[src/rtl/rv32i_pkg.sv]
// Shared RV32I definitions: instruction classes, opcodes, funct7 values, ALU ops, field bundle.
package rv32i_pkg;

    localparam int unsigned XLEN  = 32;
    localparam int unsigned REG_W = 5;
    localparam int unsigned CLS_W = 4;
    localparam int unsigned CNT_W = 16;
    localparam int unsigned OPC_W = 7;
    localparam int unsigned F3_W  = 3;
    localparam int unsigned F7_W  = 7;

    typedef enum logic [CLS_W-1:0] {
        CLS_LOAD   = 4'd0,
        CLS_OPIMM  = 4'd1,
        CLS_AUIPC  = 4'd2,
        CLS_STORE  = 4'd3,
        CLS_OP     = 4'd4,
        CLS_LUI    = 4'd5,
        CLS_BRANCH = 4'd6,
        CLS_JALR   = 4'd7,
        CLS_JAL    = 4'd8
    } insn_cls_e;

    localparam logic [OPC_W-1:0] OPC_LOAD   = 7'b0000011;
    localparam logic [OPC_W-1:0] OPC_OPIMM  = 7'b0010011;
    localparam logic [OPC_W-1:0] OPC_AUIPC  = 7'b0010111;
    localparam logic [OPC_W-1:0] OPC_STORE  = 7'b0100011;
    localparam logic [OPC_W-1:0] OPC_OP     = 7'b0110011;
    localparam logic [OPC_W-1:0] OPC_LUI    = 7'b0110111;
    localparam logic [OPC_W-1:0] OPC_BRANCH = 7'b1100011;
    localparam logic [OPC_W-1:0] OPC_JALR   = 7'b1100111;
    localparam logic [OPC_W-1:0] OPC_JAL    = 7'b1101111;

    localparam logic [F7_W-1:0] F7_BASE = 7'b0000000;
    localparam logic [F7_W-1:0] F7_ALT  = 7'b0100000;

    // ALU operation set used by the decoder
    typedef enum logic [3:0] {
        ALU_ADD, ALU_SUB, ALU_SLL, ALU_SLT, ALU_SLTU,
        ALU_XOR, ALU_SRL, ALU_SRA, ALU_OR,  ALU_AND
    } alu_op_e;

    // Instruction field bundle presented to the encoder
    typedef struct packed {
        logic [CLS_W-1:0] cls;
        logic [F3_W-1:0]  funct3;
        logic             alt;
        logic [REG_W-1:0] rd;
        logic [REG_W-1:0] rs1;
        logic [REG_W-1:0] rs2;
        logic [XLEN-1:0]  imm;
    } insn_fields_t;

    // True when v is representable as a two's-complement value of 'bits' bits
    function automatic logic fits_signed(input logic [XLEN-1:0] v, input int unsigned bits);
        logic [XLEN-1:0] hi;
        hi = XLEN'($signed(v) >>> (bits - 1));
        return (hi == '0) || (hi == '1);
    endfunction

endpackage

[src/rtl/insn_enc.sv]
// Combinational RV32I encoder: packs fields into a word and flags illegal inputs.
module insn_enc
    import rv32i_pkg::*;
(
    input  insn_fields_t    fields,
    output logic [XLEN-1:0] word_c,
    output logic            illegal_c
);

    logic [XLEN-1:0]  imm;
    logic [F3_W-1:0]  f3;
    logic [F7_W-1:0]  f7;
    logic             i_ok;
    logic             b_ok;
    logic             j_ok;
    logic             sh_ok;
    logic             u_ok;

    // Immediate range qualifiers shared by all formats
    always_comb begin
        imm   = fields.imm;
        f3    = fields.funct3;
        f7    = fields.alt ? F7_ALT : F7_BASE;
        i_ok  = fits_signed(imm, 12);
        b_ok  = fits_signed(imm, 13) && !imm[0];
        j_ok  = fits_signed(imm, 21) && !imm[0];
        sh_ok = (imm[XLEN-1:5] == '0);
        u_ok  = (imm[11:0] == '0);
    end

    // Per-class legality and field packing
    always_comb begin
        word_c    = '0;
        illegal_c = 1'b0;
        case (fields.cls)
            CLS_LOAD: begin
                illegal_c = (f3 == 3'b011) || (f3 == 3'b110) || (f3 == 3'b111) || !i_ok;
                word_c    = {imm[11:0], fields.rs1, f3, fields.rd, OPC_LOAD};
            end
            CLS_OPIMM: begin
                if ((f3 == 3'b001) || (f3 == 3'b101)) begin
                    illegal_c = !sh_ok || (fields.alt && (f3 != 3'b101));
                    word_c    = {f7, imm[4:0], fields.rs1, f3, fields.rd, OPC_OPIMM};
                end else begin
                    illegal_c = fields.alt || !i_ok;
                    word_c    = {imm[11:0], fields.rs1, f3, fields.rd, OPC_OPIMM};
                end
            end
            CLS_AUIPC: begin
                illegal_c = !u_ok;
                word_c    = {imm[31:12], fields.rd, OPC_AUIPC};
            end
            CLS_STORE: begin
                illegal_c = f3[2] || (f3 == 3'b011) || !i_ok;
                word_c    = {imm[11:5], fields.rs2, fields.rs1, f3, imm[4:0], OPC_STORE};
            end
            CLS_OP: begin
                illegal_c = fields.alt && (f3 != 3'b000) && (f3 != 3'b101);
                word_c    = {f7, fields.rs2, fields.rs1, f3, fields.rd, OPC_OP};
            end
            CLS_LUI: begin
                illegal_c = !u_ok;
                word_c    = {imm[31:12], fields.rd, OPC_LUI};
            end
            CLS_BRANCH: begin
                illegal_c = (f3 == 3'b010) || (f3 == 3'b011) || !b_ok;
                word_c    = {imm[12], imm[10:5], fields.rs2, fields.rs1, f3,
                             imm[4:1], imm[11], OPC_BRANCH};
            end
            CLS_JALR: begin
                illegal_c = (f3 != 3'b000) || !i_ok;
                word_c    = {imm[11:0], fields.rs1, f3, fields.rd, OPC_JALR};
            end
            CLS_JAL: begin
                illegal_c = !j_ok;
                word_c    = {imm[20], imm[10:1], imm[11], imm[19:12], fields.rd, OPC_JAL};
            end
            default: begin
                illegal_c = 1'b1;
            end
        endcase
    end

endmodule

[src/rtl/insn_enc_ldr.sv]
// Streams encoded RV32I words into instruction memory, one word every two cycles.
module insn_enc_ldr
    import rv32i_pkg::*;
(
    input  logic             i_clk,
    input  logic             i_rst_n,
    input  logic             i_start,
    input  logic [XLEN-1:0]  i_base_addr,
    input  logic             i_vld,
    output logic             o_rdy,
    input  logic [CLS_W-1:0] i_cls,
    input  logic [F3_W-1:0]  i_funct3,
    input  logic             i_alt,
    input  logic [REG_W-1:0] i_rd,
    input  logic [REG_W-1:0] i_rs1,
    input  logic [REG_W-1:0] i_rs2,
    input  logic [XLEN-1:0]  i_imm,
    input  logic             i_last,
    output logic             o_imem_wren,
    output logic [XLEN-1:0]  o_imem_addr,
    output logic [XLEN-1:0]  o_imem_wdata,
    output logic             o_err,
    output logic             o_done,
    output logic [CNT_W-1:0] o_count
);

    typedef enum logic [1:0] {IDLE, RUN, WRITE, DONE} state_e;

    state_e          state_q;
    state_e          state_d;
    insn_fields_t    fields_c;
    logic [XLEN-1:0] word_c;
    logic            illegal_c;
    logic            last_q;

    assign fields_c = '{cls: i_cls, funct3: i_funct3, alt: i_alt, rd: i_rd,
                        rs1: i_rs1, rs2: i_rs2, imm: i_imm};

    insn_enc u_enc (
        .fields    (fields_c),
        .word_c    (word_c),
        .illegal_c (illegal_c)
    );

    // State register
    always_ff @(posedge i_clk or negedge i_rst_n) begin
        if (!i_rst_n) begin
            state_q <= IDLE;
        end else begin
            state_q <= state_d;
        end
    end

    // Next-state logic
    always_comb begin
        state_d = state_q;
        case (state_q)
            IDLE:    if (i_start) state_d = RUN;
            RUN: begin
                if (i_vld) begin
                    if (illegal_c) state_d = i_last ? DONE : RUN;
                    else           state_d = WRITE;
                end
            end
            WRITE:   state_d = last_q ? DONE : RUN;
            DONE:    state_d = IDLE;
            default: state_d = IDLE;
        endcase
    end

    // Registered outputs, address/count bookkeeping and captured word
    always_ff @(posedge i_clk or negedge i_rst_n) begin
        if (!i_rst_n) begin
            o_rdy        <= 1'b0;
            o_imem_wren  <= 1'b0;
            o_done       <= 1'b0;
            o_imem_addr  <= '0;
            o_imem_wdata <= '0;
            o_err        <= 1'b0;
            o_count      <= '0;
            last_q       <= 1'b0;
        end else begin
            o_rdy       <= (state_d == RUN);
            o_imem_wren <= (state_d == WRITE);
            o_done      <= (state_d == DONE);
            case (state_q)
                IDLE: begin
                    if (i_start) begin
                        o_imem_addr <= i_base_addr & ~XLEN'(3);
                        o_count     <= '0;
                        o_err       <= 1'b0;
                    end
                end
                RUN: begin
                    if (i_vld) begin
                        if (illegal_c) begin
                            o_err <= 1'b1;
                        end else begin
                            o_imem_wdata <= word_c;
                            last_q       <= i_last;
                        end
                    end
                end
                WRITE: begin
                    o_imem_addr <= o_imem_addr + XLEN'(4);
                    if (o_count != '1) o_count <= o_count + CNT_W'(1);
                end
                default: ;
            endcase
        end
    end

endmodule

[config.mk]
export PLATFORM = ihp-sg13g2
export DESIGN_NAME = insn_enc_ldr
export DESIGN_NICKNAME = d
export VERILOG_FILES = /design/src/rtl/rv32i_pkg.sv /design/src/rtl/insn_enc.sv /design/src/rtl/insn_enc_ldr.sv
export SDC_FILE = /design/constraint.sdc
export NUM_CORES = 1
export LEC_CHECK = 0
export CAP_MARGIN = 20
export CORE_MARGIN = 20
export CORE_UTILIZATION = 62
export DETAILED_ROUTE_END_ITERATION = 8
export DONT_BUFFER_PORTS = 1
export HOLD_SLACK_MARGIN = 0.02
export PLACE_DENSITY = 0.8
export SLEW_MARGIN = 20
export SYNTH_ARGS = -nofsm -noshare
export SYNTH_HDL_FRONTEND = slang
export SYNTH_SLANG_ARGS = --single-unit
[constraint.sdc]
create_clock -name i_clk -period 4.4 [get_ports i_clk]
set_input_delay 0.22 -clock i_clk [delete_from_list [all_inputs] [get_ports i_clk]]
set_output_delay 0.22 -clock i_clk [all_outputs]
set_load 0.1 [all_outputs]
==> results.sh, run 1 <==
export IMPL_avgSynthCellArea_sq_um=14.5
export IMPL_routed_via_density=7.43
export IMPL_maxCapViolations=0
export IMPL_hold_violations=0
export IMPL_fp_dieH_um=167
export IMPL_track_usage_pct=10.7
export IMPL_crit_end="o_imem_addr[31]"
export IMPL_clkSinkCount=84
export IMPL_dpl_instance_area_sq_um=9760
export IMPL_tightest_slew_ns=0.850
export IMPL_cts_tree="done"
export IMPL_worst_setup_path_start_kind="register"
export IMPL_cts_buffers=17
export IMPL_die_area_sq_um=27900
export IMPL_grt_max_degree=77
export IMPL_worstPathRequired_ns=4.59
export IMPL_n_antenna_cell=0
export IMPL_avgRoutedWirePerCell_um=32.6
export IMPL_r2r_start="o_imem_addr[5]"
export IMPL_start_util_pct=65.1
export IMPL_synth_mux_area_fraction_pct=7.45
export IMPL_synth_xor_area_share_pct=0.873
export IMPL_routed_wl_um=23000
export IMPL_io_pins=176
export IMPL_yosys_area_share_simple_pct=22.2
export IMPL_netlist_area_sq_um=9980
export IMPL_first_iter_violations=354
export IMPL_ir_worst_vdd_mv=5.80
export IMPL_grt_overflow=0
export IMPL_finalNetCount=786
export IMPL_synth_warning_count=1
export IMPL_synth_compound_area_share_pct=19.9
export IMPL_cts_buffer_depth=2
export IMPL_metal3_wirelength_um=10100
export IMPL_place_gp_congestion=0.621
export IMPL_drive_gt1_share_pct=3.41
export IMPL_grt_pass1_vias=4886
export IMPL_first_pass_iters=5
export IMPL_metal4WireLength_um=1310
export IMPL_num_vias=5231
export IMPL_power_leakage_nw=369
export IMPL_final_common_cell="dfrbpq_1"
export IMPL_antenna_found_initial=0
export IMPL_synth_seq_cells=84
export IMPL_h_tree_depth=4
export IMPL_die_w_um=167
export IMPL_rr_worst_depth=7
export IMPL_synth_seq_area_share_pct=41.2
export IMPL_relSlewSlack_pct=66.1
export IMPL_setup_violations_final=0
export IMPL_swShare_pct=46.0
export IMPL_num_tap_cells=0
export IMPL_synth_comb_area_leader="simple AND/OR/NAND/NOR gates"
export IMPL_synth_flop_cell="dfrbpq_1"
export IMPL_pwr_share_clk_pct=13.2
export IMPL_critPathCaptureType="register"
export IMPL_timing_fmax_mhz=434
export IMPL_status="finished, violations left"
export IMPL_yosysUniqueCellTypes=33
export IMPL_startpoint="o_imem_addr[5]"
export IMPL_io_buffers=0
export IMPL_ant_nets=0
export IMPL_core_area_sq_um=15300
export IMPL_worstSetupPathType="reg -> reg"
export IMPL_drv_fanout=1
export IMPL_area_delta_synth_final_pct=3.85
export IMPL_violations="max-fanout violations"
export IMPL_cp_arrival_ns=2.49
export IMPL_worstSkewPairLatency_ns=0.33
export IMPL_layout_common_cells="dfrbpq_1, inv_1, nor2_1"
export IMPL_pwr_share_comb_pct=18.3
export IMPL_r2r_slack_ns=2.10
export IMPL_clock_skew_ns=0.00484
export IMPL_p_switching_mw=1.71
export IMPL_powerDensity_nw_per_um2=359
export IMPL_slew_violations=0
export IMPL_final_area_sq_um=10400
export IMPL_period_share_pct=52.3
export IMPL_grt_pass1_wl_um=34800
export IMPL_hold_class="in -> async"
export IMPL_setup_tns_ns=0
export IMPL_regToRegEndpoint="o_imem_addr[31]"
export IMPL_fin_crit_ns=2.30
export IMPL_clockRootBuffer="buf_4"
export IMPL_worstPathMaxFanout=7
export IMPL_synthCells=687
export IMPL_power_frac_seq_pct=68.4
export IMPL_wl_metal2_um=11500
export IMPL_rsz0062_at_grt="false"
export IMPL_p_int_mw=2.01
export IMPL_fp_row_count=32
export IMPL_dp_hpwl_um=17600
export IMPL_clkTransAtPathRegs_ns=0.04
export IMPL_cts_setup_buffers=0
export IMPL_drc=0
## cell usage after synthesis, types with 7 or more instances
cell	instances	share of area, %
a21oi_1	47	4.3
nand4_1	15	1.6
inv_1	60	3.3
buf_2	7	0.64
a21o_1	12	1.5
and2_1	17	1.5
buf_1	46	3.3
nor2b_1	13	1.2
nand3_1	30	2.7
nand2_1	36	2.6
nor3_1	19	1.7
a221oi_1	28	4.1
nor4_1	10	1.1
o21ai_1	57	5.2
nand2b_1	15	1.4
nor2_1	67	4.9
a22oi_1	45	4.9
dfrbpq_1	84	41
mux2_1	41	7.5
## critical path, cell delays in order (launching register included)
cell      delay, ns
dfrbpq_1       0.53
nand4_1        0.37
nor4_2         0.37
and4_1         0.30
and3_1         0.21
and3_2         0.18
nor3_2         0.04
nor4_2         0.16
## power groups by stage
stage | logic (mW) | registers [mW] | clock network, mW
after global placement | 0.642 | 2.57 | 0
after CTS | 0.676 | 2.56 | 0.500
after floorplan | 0.572 | 2.48 | 0
after detailed placement | 0.668 | 2.57 | 0
after global routing | 0.759 | 2.59 | 0.529
final | 0.683 | 2.55 | 0.493
## through the flow
step	power [mW]	cells	hold WS, ns	utilization (%)	setup slack (ns)
after floorplan	3.05	688	0.300	-	2.39
after global placement	3.21	666	0.312	63.7	1.98
after detailed placement	3.24	666	0.312	63.7	1.93
after CTS	3.74	701	0.0255	67.3	2.11
after global routing	3.88	704	0.0213	67.6	1.95
final	3.73	704	0.00877	67.6	2.10
## layout make-up
type	instances	area (sq um)
fill	729	4960
multi-input combinational	483	5030
sequential	84	4120
clock buffer	17	392
inverter	61	337
tie	2	14.5
clock inverter	12	65.3
timing repair buffer	45	408
## per-layer routing
metal / vias to the layer above / track usage, % / share of wire, %
Metal1: 2529 / - / -
Metal2: 2456 / 27.7 / 50
Metal3: 239 / 16.4 / 44
Metal4: 7 / 0.0160 / 5.7
Metal5: - / 0 / 0.19
## timing repair
item | in CTS | in global routing
gates resized for setup | 0 | 0
hold buffers | 6 | 3
hold endpoints to repair | 7 | 1
## how the worst min path moves through the flow
stage	startpoint	slack, ns	depth (start not counted)	end
after floorplan	last_q	0.30	1	last_q
after global placement	last_q	0.31	1	last_q
after detailed placement	last_q	0.31	1	last_q
after CTS	i_base_addr[20]	0.03	2	o_imem_addr[20]
final	i_rst_n	0.009	0	o_imem_wdata[19]
after global routing	i_base_addr[20]	0.02	2	o_imem_addr[20]
## flip-flops by register name, summed over array words and instances (netlist names)
register / count
o_imem_wdata: 31
o_imem_addr: 30
o_count: 16
state_q: 2
last_q: 1
o_done: 1
o_err: 1
o_imem_wren: 1
o_rdy: 1
## cells by family (layout without fill, tap and decap cells)
kind of cell	count (synthesis)	count (layout)
AND/OR/NAND/NOR	247	247
AO/OA/AOI/OAI	189	189
buffers and inverters	119	135
flip-flops	84	84
multiplexers	41	41
XOR/XNOR	6	6
other	1	2
No activity file was read; power rests on OpenSTA's default activity.
==> run 2, diff against run 1 <==
- CORE_UTILIZATION: 62 -> 58
- PLACE_DENSITY: 0.8 -> 0.79
- clock period: 4.4 -> 1.9 ns (I/O delays scaled with it)
==> results.sh, run 2 (synthesis results as in run 1) <==
export IMPL_die_w_um=171
export IMPL_worstPathMaxFanout=7
export IMPL_worstSetupPathType="reg -> reg"
export IMPL_n_antenna_cell=0
export IMPL_largest_reg_flops=31
export IMPL_drc=0
export IMPL_utilization_pct=73.1
export IMPL_layout_common_cells="buf_1, dfrbpq_1, dlygate4sd3_1"
export IMPL_grt_pass1_vias=5463
export IMPL_clock_skew_ns=0.00429
export IMPL_setup_tns_ns=0
export IMPL_slowest_delay_ns=0.28
export IMPL_top_register="o_imem_wdata"
export IMPL_cts_buffers=17
export IMPL_worstHoldStart="i_cls[0]"
export IMPL_clkSinkCount=84
export IMPL_die_area_sq_um=29300
export IMPL_start_util_pct=61.3
export IMPL_min_to="o_imem_wdata[22]"
export IMPL_final_cells=827
export IMPL_cts_tree="done"
export IMPL_final_area_sq_um=11900
export IMPL_cp_num_buf_inv=2
export IMPL_p_total_mw=8.99
export IMPL_fin_crit_ns=1.75
export IMPL_dp_slack_ns=0.112
export IMPL_setup_violations_final=0
export IMPL_final_common_cell="buf_1"
export IMPL_core_area_sq_um=16300
export IMPL_timing_fmax_mhz=573
export IMPL_num_vias=5817
export IMPL_power_leakage_nw=364
export IMPL_io_pins=176
export IMPL_period_share_pct=91.9
export IMPL_r2r_slack_ns=0.15
export IMPL_cpMostUsedCell="nand4_1"
export IMPL_clockRootBuffer="buf_4"
export IMPL_cts_resized_gates=0
export IMPL_worstPathRequired_ns=2.11
export IMPL_rr_worst_depth=8
export IMPL_cts_buffer_depth=2
export IMPL_crit_path_top_delay_cell="nand4_1"
export IMPL_fp_dieH_um=171
export IMPL_first_iter_violations=458
export IMPL_startpoint="o_imem_addr[5]"
export IMPL_routed_wl_um=26100
export IMPL_status="finished, violations left"
export IMPL_ant_nets=0
export IMPL_grt_overflow=0
export IMPL_avgRoutedWirePerCell_um=31.6
export IMPL_reg_top3="o_imem_wdata x31, o_imem_addr x30, o_count x16"
export IMPL_routed_via_density=7.03
export IMPL_whs_ns=0.0283
export IMPL_num_tap_cells=0
export IMPL_slew_violations=0
export IMPL_critPathCaptureType="register"
export IMPL_h_tree_depth=4
export IMPL_violations="max-fanout violations"
export IMPL_ir_worst_vdd_mv=13.4
export IMPL_dp_hpwl_um=18600
export IMPL_regToRegEndpoint="o_imem_addr[14]"
export IMPL_path_cells="nand4_1, nor4_2, buf_1, and2_1, nand4_1, mux2_1, a221oi_1, inv_1"
export IMPL_track_usage_pct=12.0
export IMPL_drive_gt1_share_pct=3.87
export IMPL_area_delta_synth_final_pct=19.2
export IMPL_grt_pass1_wl_um=39600
export IMPL_cp_arrival_ns=1.96
export IMPL_worstSkewPairLatency_ns=0.33
export IMPL_grt_max_degree=85
export IMPL_antenna_found_initial=0
export IMPL_first_pass_iters=4
export IMPL_min_path_cells=4
export IMPL_relSlewSlack_pct=77.8
export IMPL_maxCapViolations=0
export IMPL_clkTransAtPathRegs_ns=0.04
export IMPL_dp_cells=722
export IMPL_worst_setup_path_start_kind="register"
export IMPL_drv_fanout=2
export IMPL_fp_row_count=33
export IMPL_rsz0062_at_grt="false"
export IMPL_powerDensity_nw_per_um2=756
export IMPL_place_gp_congestion=0.618
export IMPL_dpl_instance_area_sq_um=10200
export IMPL_setup_slack_ns=0.154
export IMPL_r2r_start="o_imem_addr[5]"
export IMPL_io_buffers=0
export IMPL_critical_path_top_delay_family="simple AND/OR/NAND/NOR gates"
export IMPL_hold_class="in -> reg"
export IMPL_tightest_slew_ns=0.557
export IMPL_finalNetCount=909
export IMPL_hold_violations=0
==> run 2: cell count changes in the layout (fill, tap and decap cells not counted), sizes merged <==
| cell | change |
|---|---|
| buf | +58 |
| dlygate4sd3 | +65 |
==> run 2: worst max-delay path by stage <==
| stage | depth (start not counted) | to |
|---|---|---|
| 6_report | 8 | o_imem_addr[14] |
| 3_5_place_dp | 8 | o_imem_wdata[15] |
| 2_1_floorplan | 9 | o_count[1] |
| 4_1_cts | 8 | o_imem_addr[14] |
| 3_3_place_gp | 8 | o_imem_wdata[16] |
| 5_1_grt | 8 | o_imem_addr[14] |
==> run 2: layout make-up <==
type / count / area (sq um)
multi-input combinational: 483 / 5030
fill: 700 / 4390
sequential: 84 / 4120
timing repair buffer: 168 / 1930
clock buffer: 17 / 392
inverter: 61 / 337
clock inverter: 12 / 65.3
tie: 2 / 14.5
==> run 2: power breakdown <==
part	total [mW]	switching [mW]	internal [mW]
clock network	1.14	0.484	0.654
logic	3.09	2.20	0.891
registers	4.76	1.44	3.32
==> run 2: metal layers <==
| layer | up-vias | part of all wire [%] | wire length (um) | global-route usage [%] |
|---|---|---|---|---|
| Metal1 | 2769 | - | - | - |
| Metal2 | 2703 | 51 | 13300 | 32.2 |
| Metal3 | 335 | 41 | 10800 | 17.0 |
| Metal4 | 10 | 7.6 | 2000 | 0.612 |
| Metal5 | - | 0.050 | 13 | 0 |
==> run 2: worst register-to-register path, stage by stage, from the launching register on <==
cell and delay, ns:
dfrbpq_2 0.22, nand4_1 0.28, nor4_2 0.20, buf_1 0.17, and2_1 0.19, nand4_1 0.18, mux2_1 0.18, a221oi_1 0.16
inv_1 0.05
==> run 2: what timing repair did <==
action | 4_1_cts | 5_1_grt
hold buffers | 70 | 5
setup buffers | 0 | 0
hold endpoints to repair | 147 | 86
setup endpoints to repair | 0 | 0
==> run 3, diff against run 2 <==
- ABC_AREA: unset -> 1
- CORE_UTILIZATION: 58 -> 56
- PLACE_DENSITY: 0.79 -> 0.77
==> results.sh, run 3 <==
export IMPL_fp_row_count=31
export IMPL_clockRootBuffer="buf_4"
export IMPL_clkSinkCount=84
export IMPL_grt_overflow=0
export IMPL_reg_top3="o_imem_wdata x31, o_imem_addr x30, o_count x16"
export IMPL_yosys_cell_count_top_type="nand2_1"
export IMPL_power_frac_seq_pct=54.8
export IMPL_worstSetupPathType="reg -> reg"
export IMPL_dpl_instance_area_sq_um=9020
export IMPL_die_w_um=162
export IMPL_io_pins=176
export IMPL_place_gp_congestion=0.643
export IMPL_routed_via_density=6.65
export IMPL_violations="max-fanout violations, negative setup slack"
export IMPL_swShare_pct=45.7
export IMPL_fin_crit_ns=2.13
export IMPL_worstPathMaxFanout=3
export IMPL_track_usage_pct=11.9
export IMPL_clock_skew_ns=0.00683
export IMPL_min_path_cells=4
export IMPL_power_leakage_nw=277
export IMPL_synth_seq_area_share_pct=49.0
export IMPL_area_delta_synth_final_pct=33.8
export IMPL_n_antenna_cell=0
export IMPL_first_pass_iters=6
export IMPL_num_tap_cells=0
export IMPL_routed_wl_um=23400
export IMPL_period_share_pct=112
export IMPL_grt_pass1_vias=4985
export IMPL_synth_seq_cells=84
export IMPL_synthTopCellsByCount="nand2_1, dfrbpq_1, o21ai_1, inv_1, nor2_1"
export IMPL_core_area_sq_um=14300
export IMPL_ir_worst_vdd_mv=13.8
export IMPL_avgRoutedWirePerCell_um=29.5
export IMPL_p_int_mw=4.74
export IMPL_n_fill_cell=583
export IMPL_path_cells="nand2_2, nor3_2, nand4_1, nor3_2, nand4_1, nor3_2, nand4_1, buf_2, nor3_2, buf_2, nand4_1, nor3_2, nand2_1, nand2b_1, nand3_1, nand2_1"
export IMPL_worstSkewPairLatency_ns=0.34
export IMPL_slowest_delay_ns=0.19
export IMPL_dp_hpwl_um=16300
export IMPL_start_util_pct=58.8
export IMPL_h_tree_depth=4
export IMPL_finalNetCount=871
export IMPL_setup_violations_final=15
export IMPL_top_register="o_imem_wdata"
export IMPL_io_buffers=0
export IMPL_critPathCaptureType="register"
export IMPL_timing_fmax_mhz=470
export IMPL_largest_reg_flops=31
export IMPL_first_iter_violations=347
export IMPL_slew_violations=0
export IMPL_synth_warning_count=1
export IMPL_r2r_slack_ns=-0.23
export IMPL_netlist_top_cells_area="dfrbpq_1, nand2_1, o21ai_1"
export IMPL_synthCells=580
export IMPL_layout_common_cells="buf_1, nand2_1, dlygate4sd3_1"
export IMPL_drive_gt1_share_pct=12.1
export IMPL_ant_nets=0
export IMPL_netlist_area_sq_um=8400
export IMPL_clkTransAtPathRegs_ns=0.04
export IMPL_status="finished, violations left"
export IMPL_grt_pass1_wl_um=35300
export IMPL_antenna_found_initial=0
export IMPL_cpMostUsedCell="nor3_2"
export IMPL_rr_worst_depth=16
export IMPL_hold_class="in -> reg"
export IMPL_worstHoldStart="i_cls[3]"
export IMPL_pwr_share_clk_pct=13.3
export IMPL_cts_buffers=17
export IMPL_critical_path_top_delay_family="simple AND/OR/NAND/NOR gates"
export IMPL_crit_path_top_delay_cell="dfrbpq_2"
export IMPL_multi_input_area_sq_um=3930
export IMPL_final_area_sq_um=11200
export IMPL_synth_flop_cell="dfrbpq_1"
export IMPL_avgSynthCellArea_sq_um=14.5
export IMPL_regToRegEndpoint="o_imem_addr[31]"
export IMPL_drv_fanout=2
export IMPL_final_common_cell="buf_1"
export IMPL_relSlewSlack_pct=78.9
export IMPL_fp_dieH_um=162
export IMPL_cts_buffer_depth=2
export IMPL_num_vias=5270
export IMPL_utilization_pct=78.6
export IMPL_yosysUniqueCellTypes=30
export IMPL_powerDensity_nw_per_um2=777
export IMPL_maxCapViolations=0
export IMPL_setup_slack_ns=-0.226
export IMPL_pwr_share_comb_pct=31.9
export IMPL_min_to="o_imem_wdata[3]"
export IMPL_r2r_start="o_imem_addr[3]"
export IMPL_cp_num_buf_inv=2
export IMPL_rsz0062_at_grt="true"
export IMPL_die_area_sq_um=26400
export IMPL_seq_area_sq_um=4130
export IMPL_cp_arrival_ns=2.34
export IMPL_worst_setup_path_start_kind="register"
export IMPL_grt_max_degree=85
export IMPL_drc=0
export IMPL_worstPathRequired_ns=2.12
export IMPL_hold_violations=0
export IMPL_p_switching_mw=3.99
export IMPL_tightest_slew_ns=0.528
export IMPL_cts_tree="done"
export IMPL_yosysTopAreaCell="dfrbpq_1"
export IMPL_yosys_area_top_type_share_pct=49.0
==> run 3: per-stage QoR <==
step | setup TNS [ns] | setup WS, ns | instances | hold slack, ns | power [mW]
2_1_floorplan | -6.24 | -0.459 | 581 | 0.192 | 6.72
3_3_place_gp | 0 | 0.00971 | 650 | 0.225 | 7.22
3_5_place_dp | -0.404 | -0.0905 | 650 | 0.228 | 7.30
4_1_cts | -0.257 | -0.0871 | 772 | -0.122 | 8.59
5_1_grt | -6.88 | -0.464 | 792 | 0.0487 | 9.07
6_report | -1.45 | -0.226 | 792 | 0.0580 | 8.73
==> run 3: cells by family (layout without fill, tap and decap cells) <==
logic type,after synthesis,count (layout),share of synthesized area [%]
flops,84,84,49.0
compound gates,155,155,18.5
other cells,1,2,0.0864
xor+xnor,6,6,1.04
buf+inv,86,297,6.14
mux,3,3,0.648
simple gates,245,245,24.5
==> run 3: worst register-to-register path: cells and delay by family (launching register included) <==
kind,cells,stage delay (ns)
buffers and inverters,2,0.21
AND/OR/NAND/NOR,14,1.61
flip-flops,1,0.19
==> run 3: power groups by stage <==
stage	registers (mW)	clock network, mW	logic [mW]
floorplan	5.80	0	0.915
global placement	4.80	0	2.42
detailed placement	4.81	0	2.48
CTS	4.79	1.17	2.63
global route	4.85	1.26	2.97
finish	4.79	1.16	2.78
==> run 3: layout make-up <==
| class | instances | share of cell area [%] |
|---|---|---|
| Clock inverter | 12 | 0.581 |
| Sequential cell | 84 | 36.8 |
| Clock buffer | 20 | 3.68 |
| Inverter | 63 | 3.18 |
| Timing Repair Buffer | 202 | 20.6 |
| Tie cell | 2 | 0.129 |
| Multi-Input combinational cell | 409 | 35.0 |
==> run 3: what timing repair did <==
action | 4_1_cts | 5_1_grt
setup buffers | 7 | 19
hold buffers | 83 | 2
pin swaps | 3 | 23
resized for setup | 2 | 28
setup endpoints to repair | 13 | 30
hold endpoints to repair | 145 | 84
==> run 3: worst max-delay path by stage <==
stage	start	to	slack, ns	cells after the start
2_1_floorplan	o_imem_addr[3]	o_imem_addr[28]	-0.46	15
3_3_place_gp	o_imem_addr[3]	o_imem_addr[30]	0.01	16
3_5_place_dp	o_imem_addr[3]	o_imem_addr[28]	-0.09	16
4_1_cts	o_imem_addr[3]	o_imem_addr[28]	-0.09	16
5_1_grt	o_imem_addr[3]	o_imem_addr[30]	-0.46	17
6_report	o_imem_addr[3]	o_imem_addr[31]	-0.23	16
==> run 3: routing by layer <==
| metal | track usage, % | wire, um | part of all wire, % | vias to the layer above |
|---|---|---|---|---|
| Metal1 | - | - | - | 2464 |
| Metal2 | 31.8 | 11800 | 50 | 2439 |
| Metal3 | 16.8 | 9600 | 41 | 356 |
| Metal4 | 0.713 | 1960 | 8.4 | 11 |
| Metal5 | 0 | 50 | 0.21 | - |
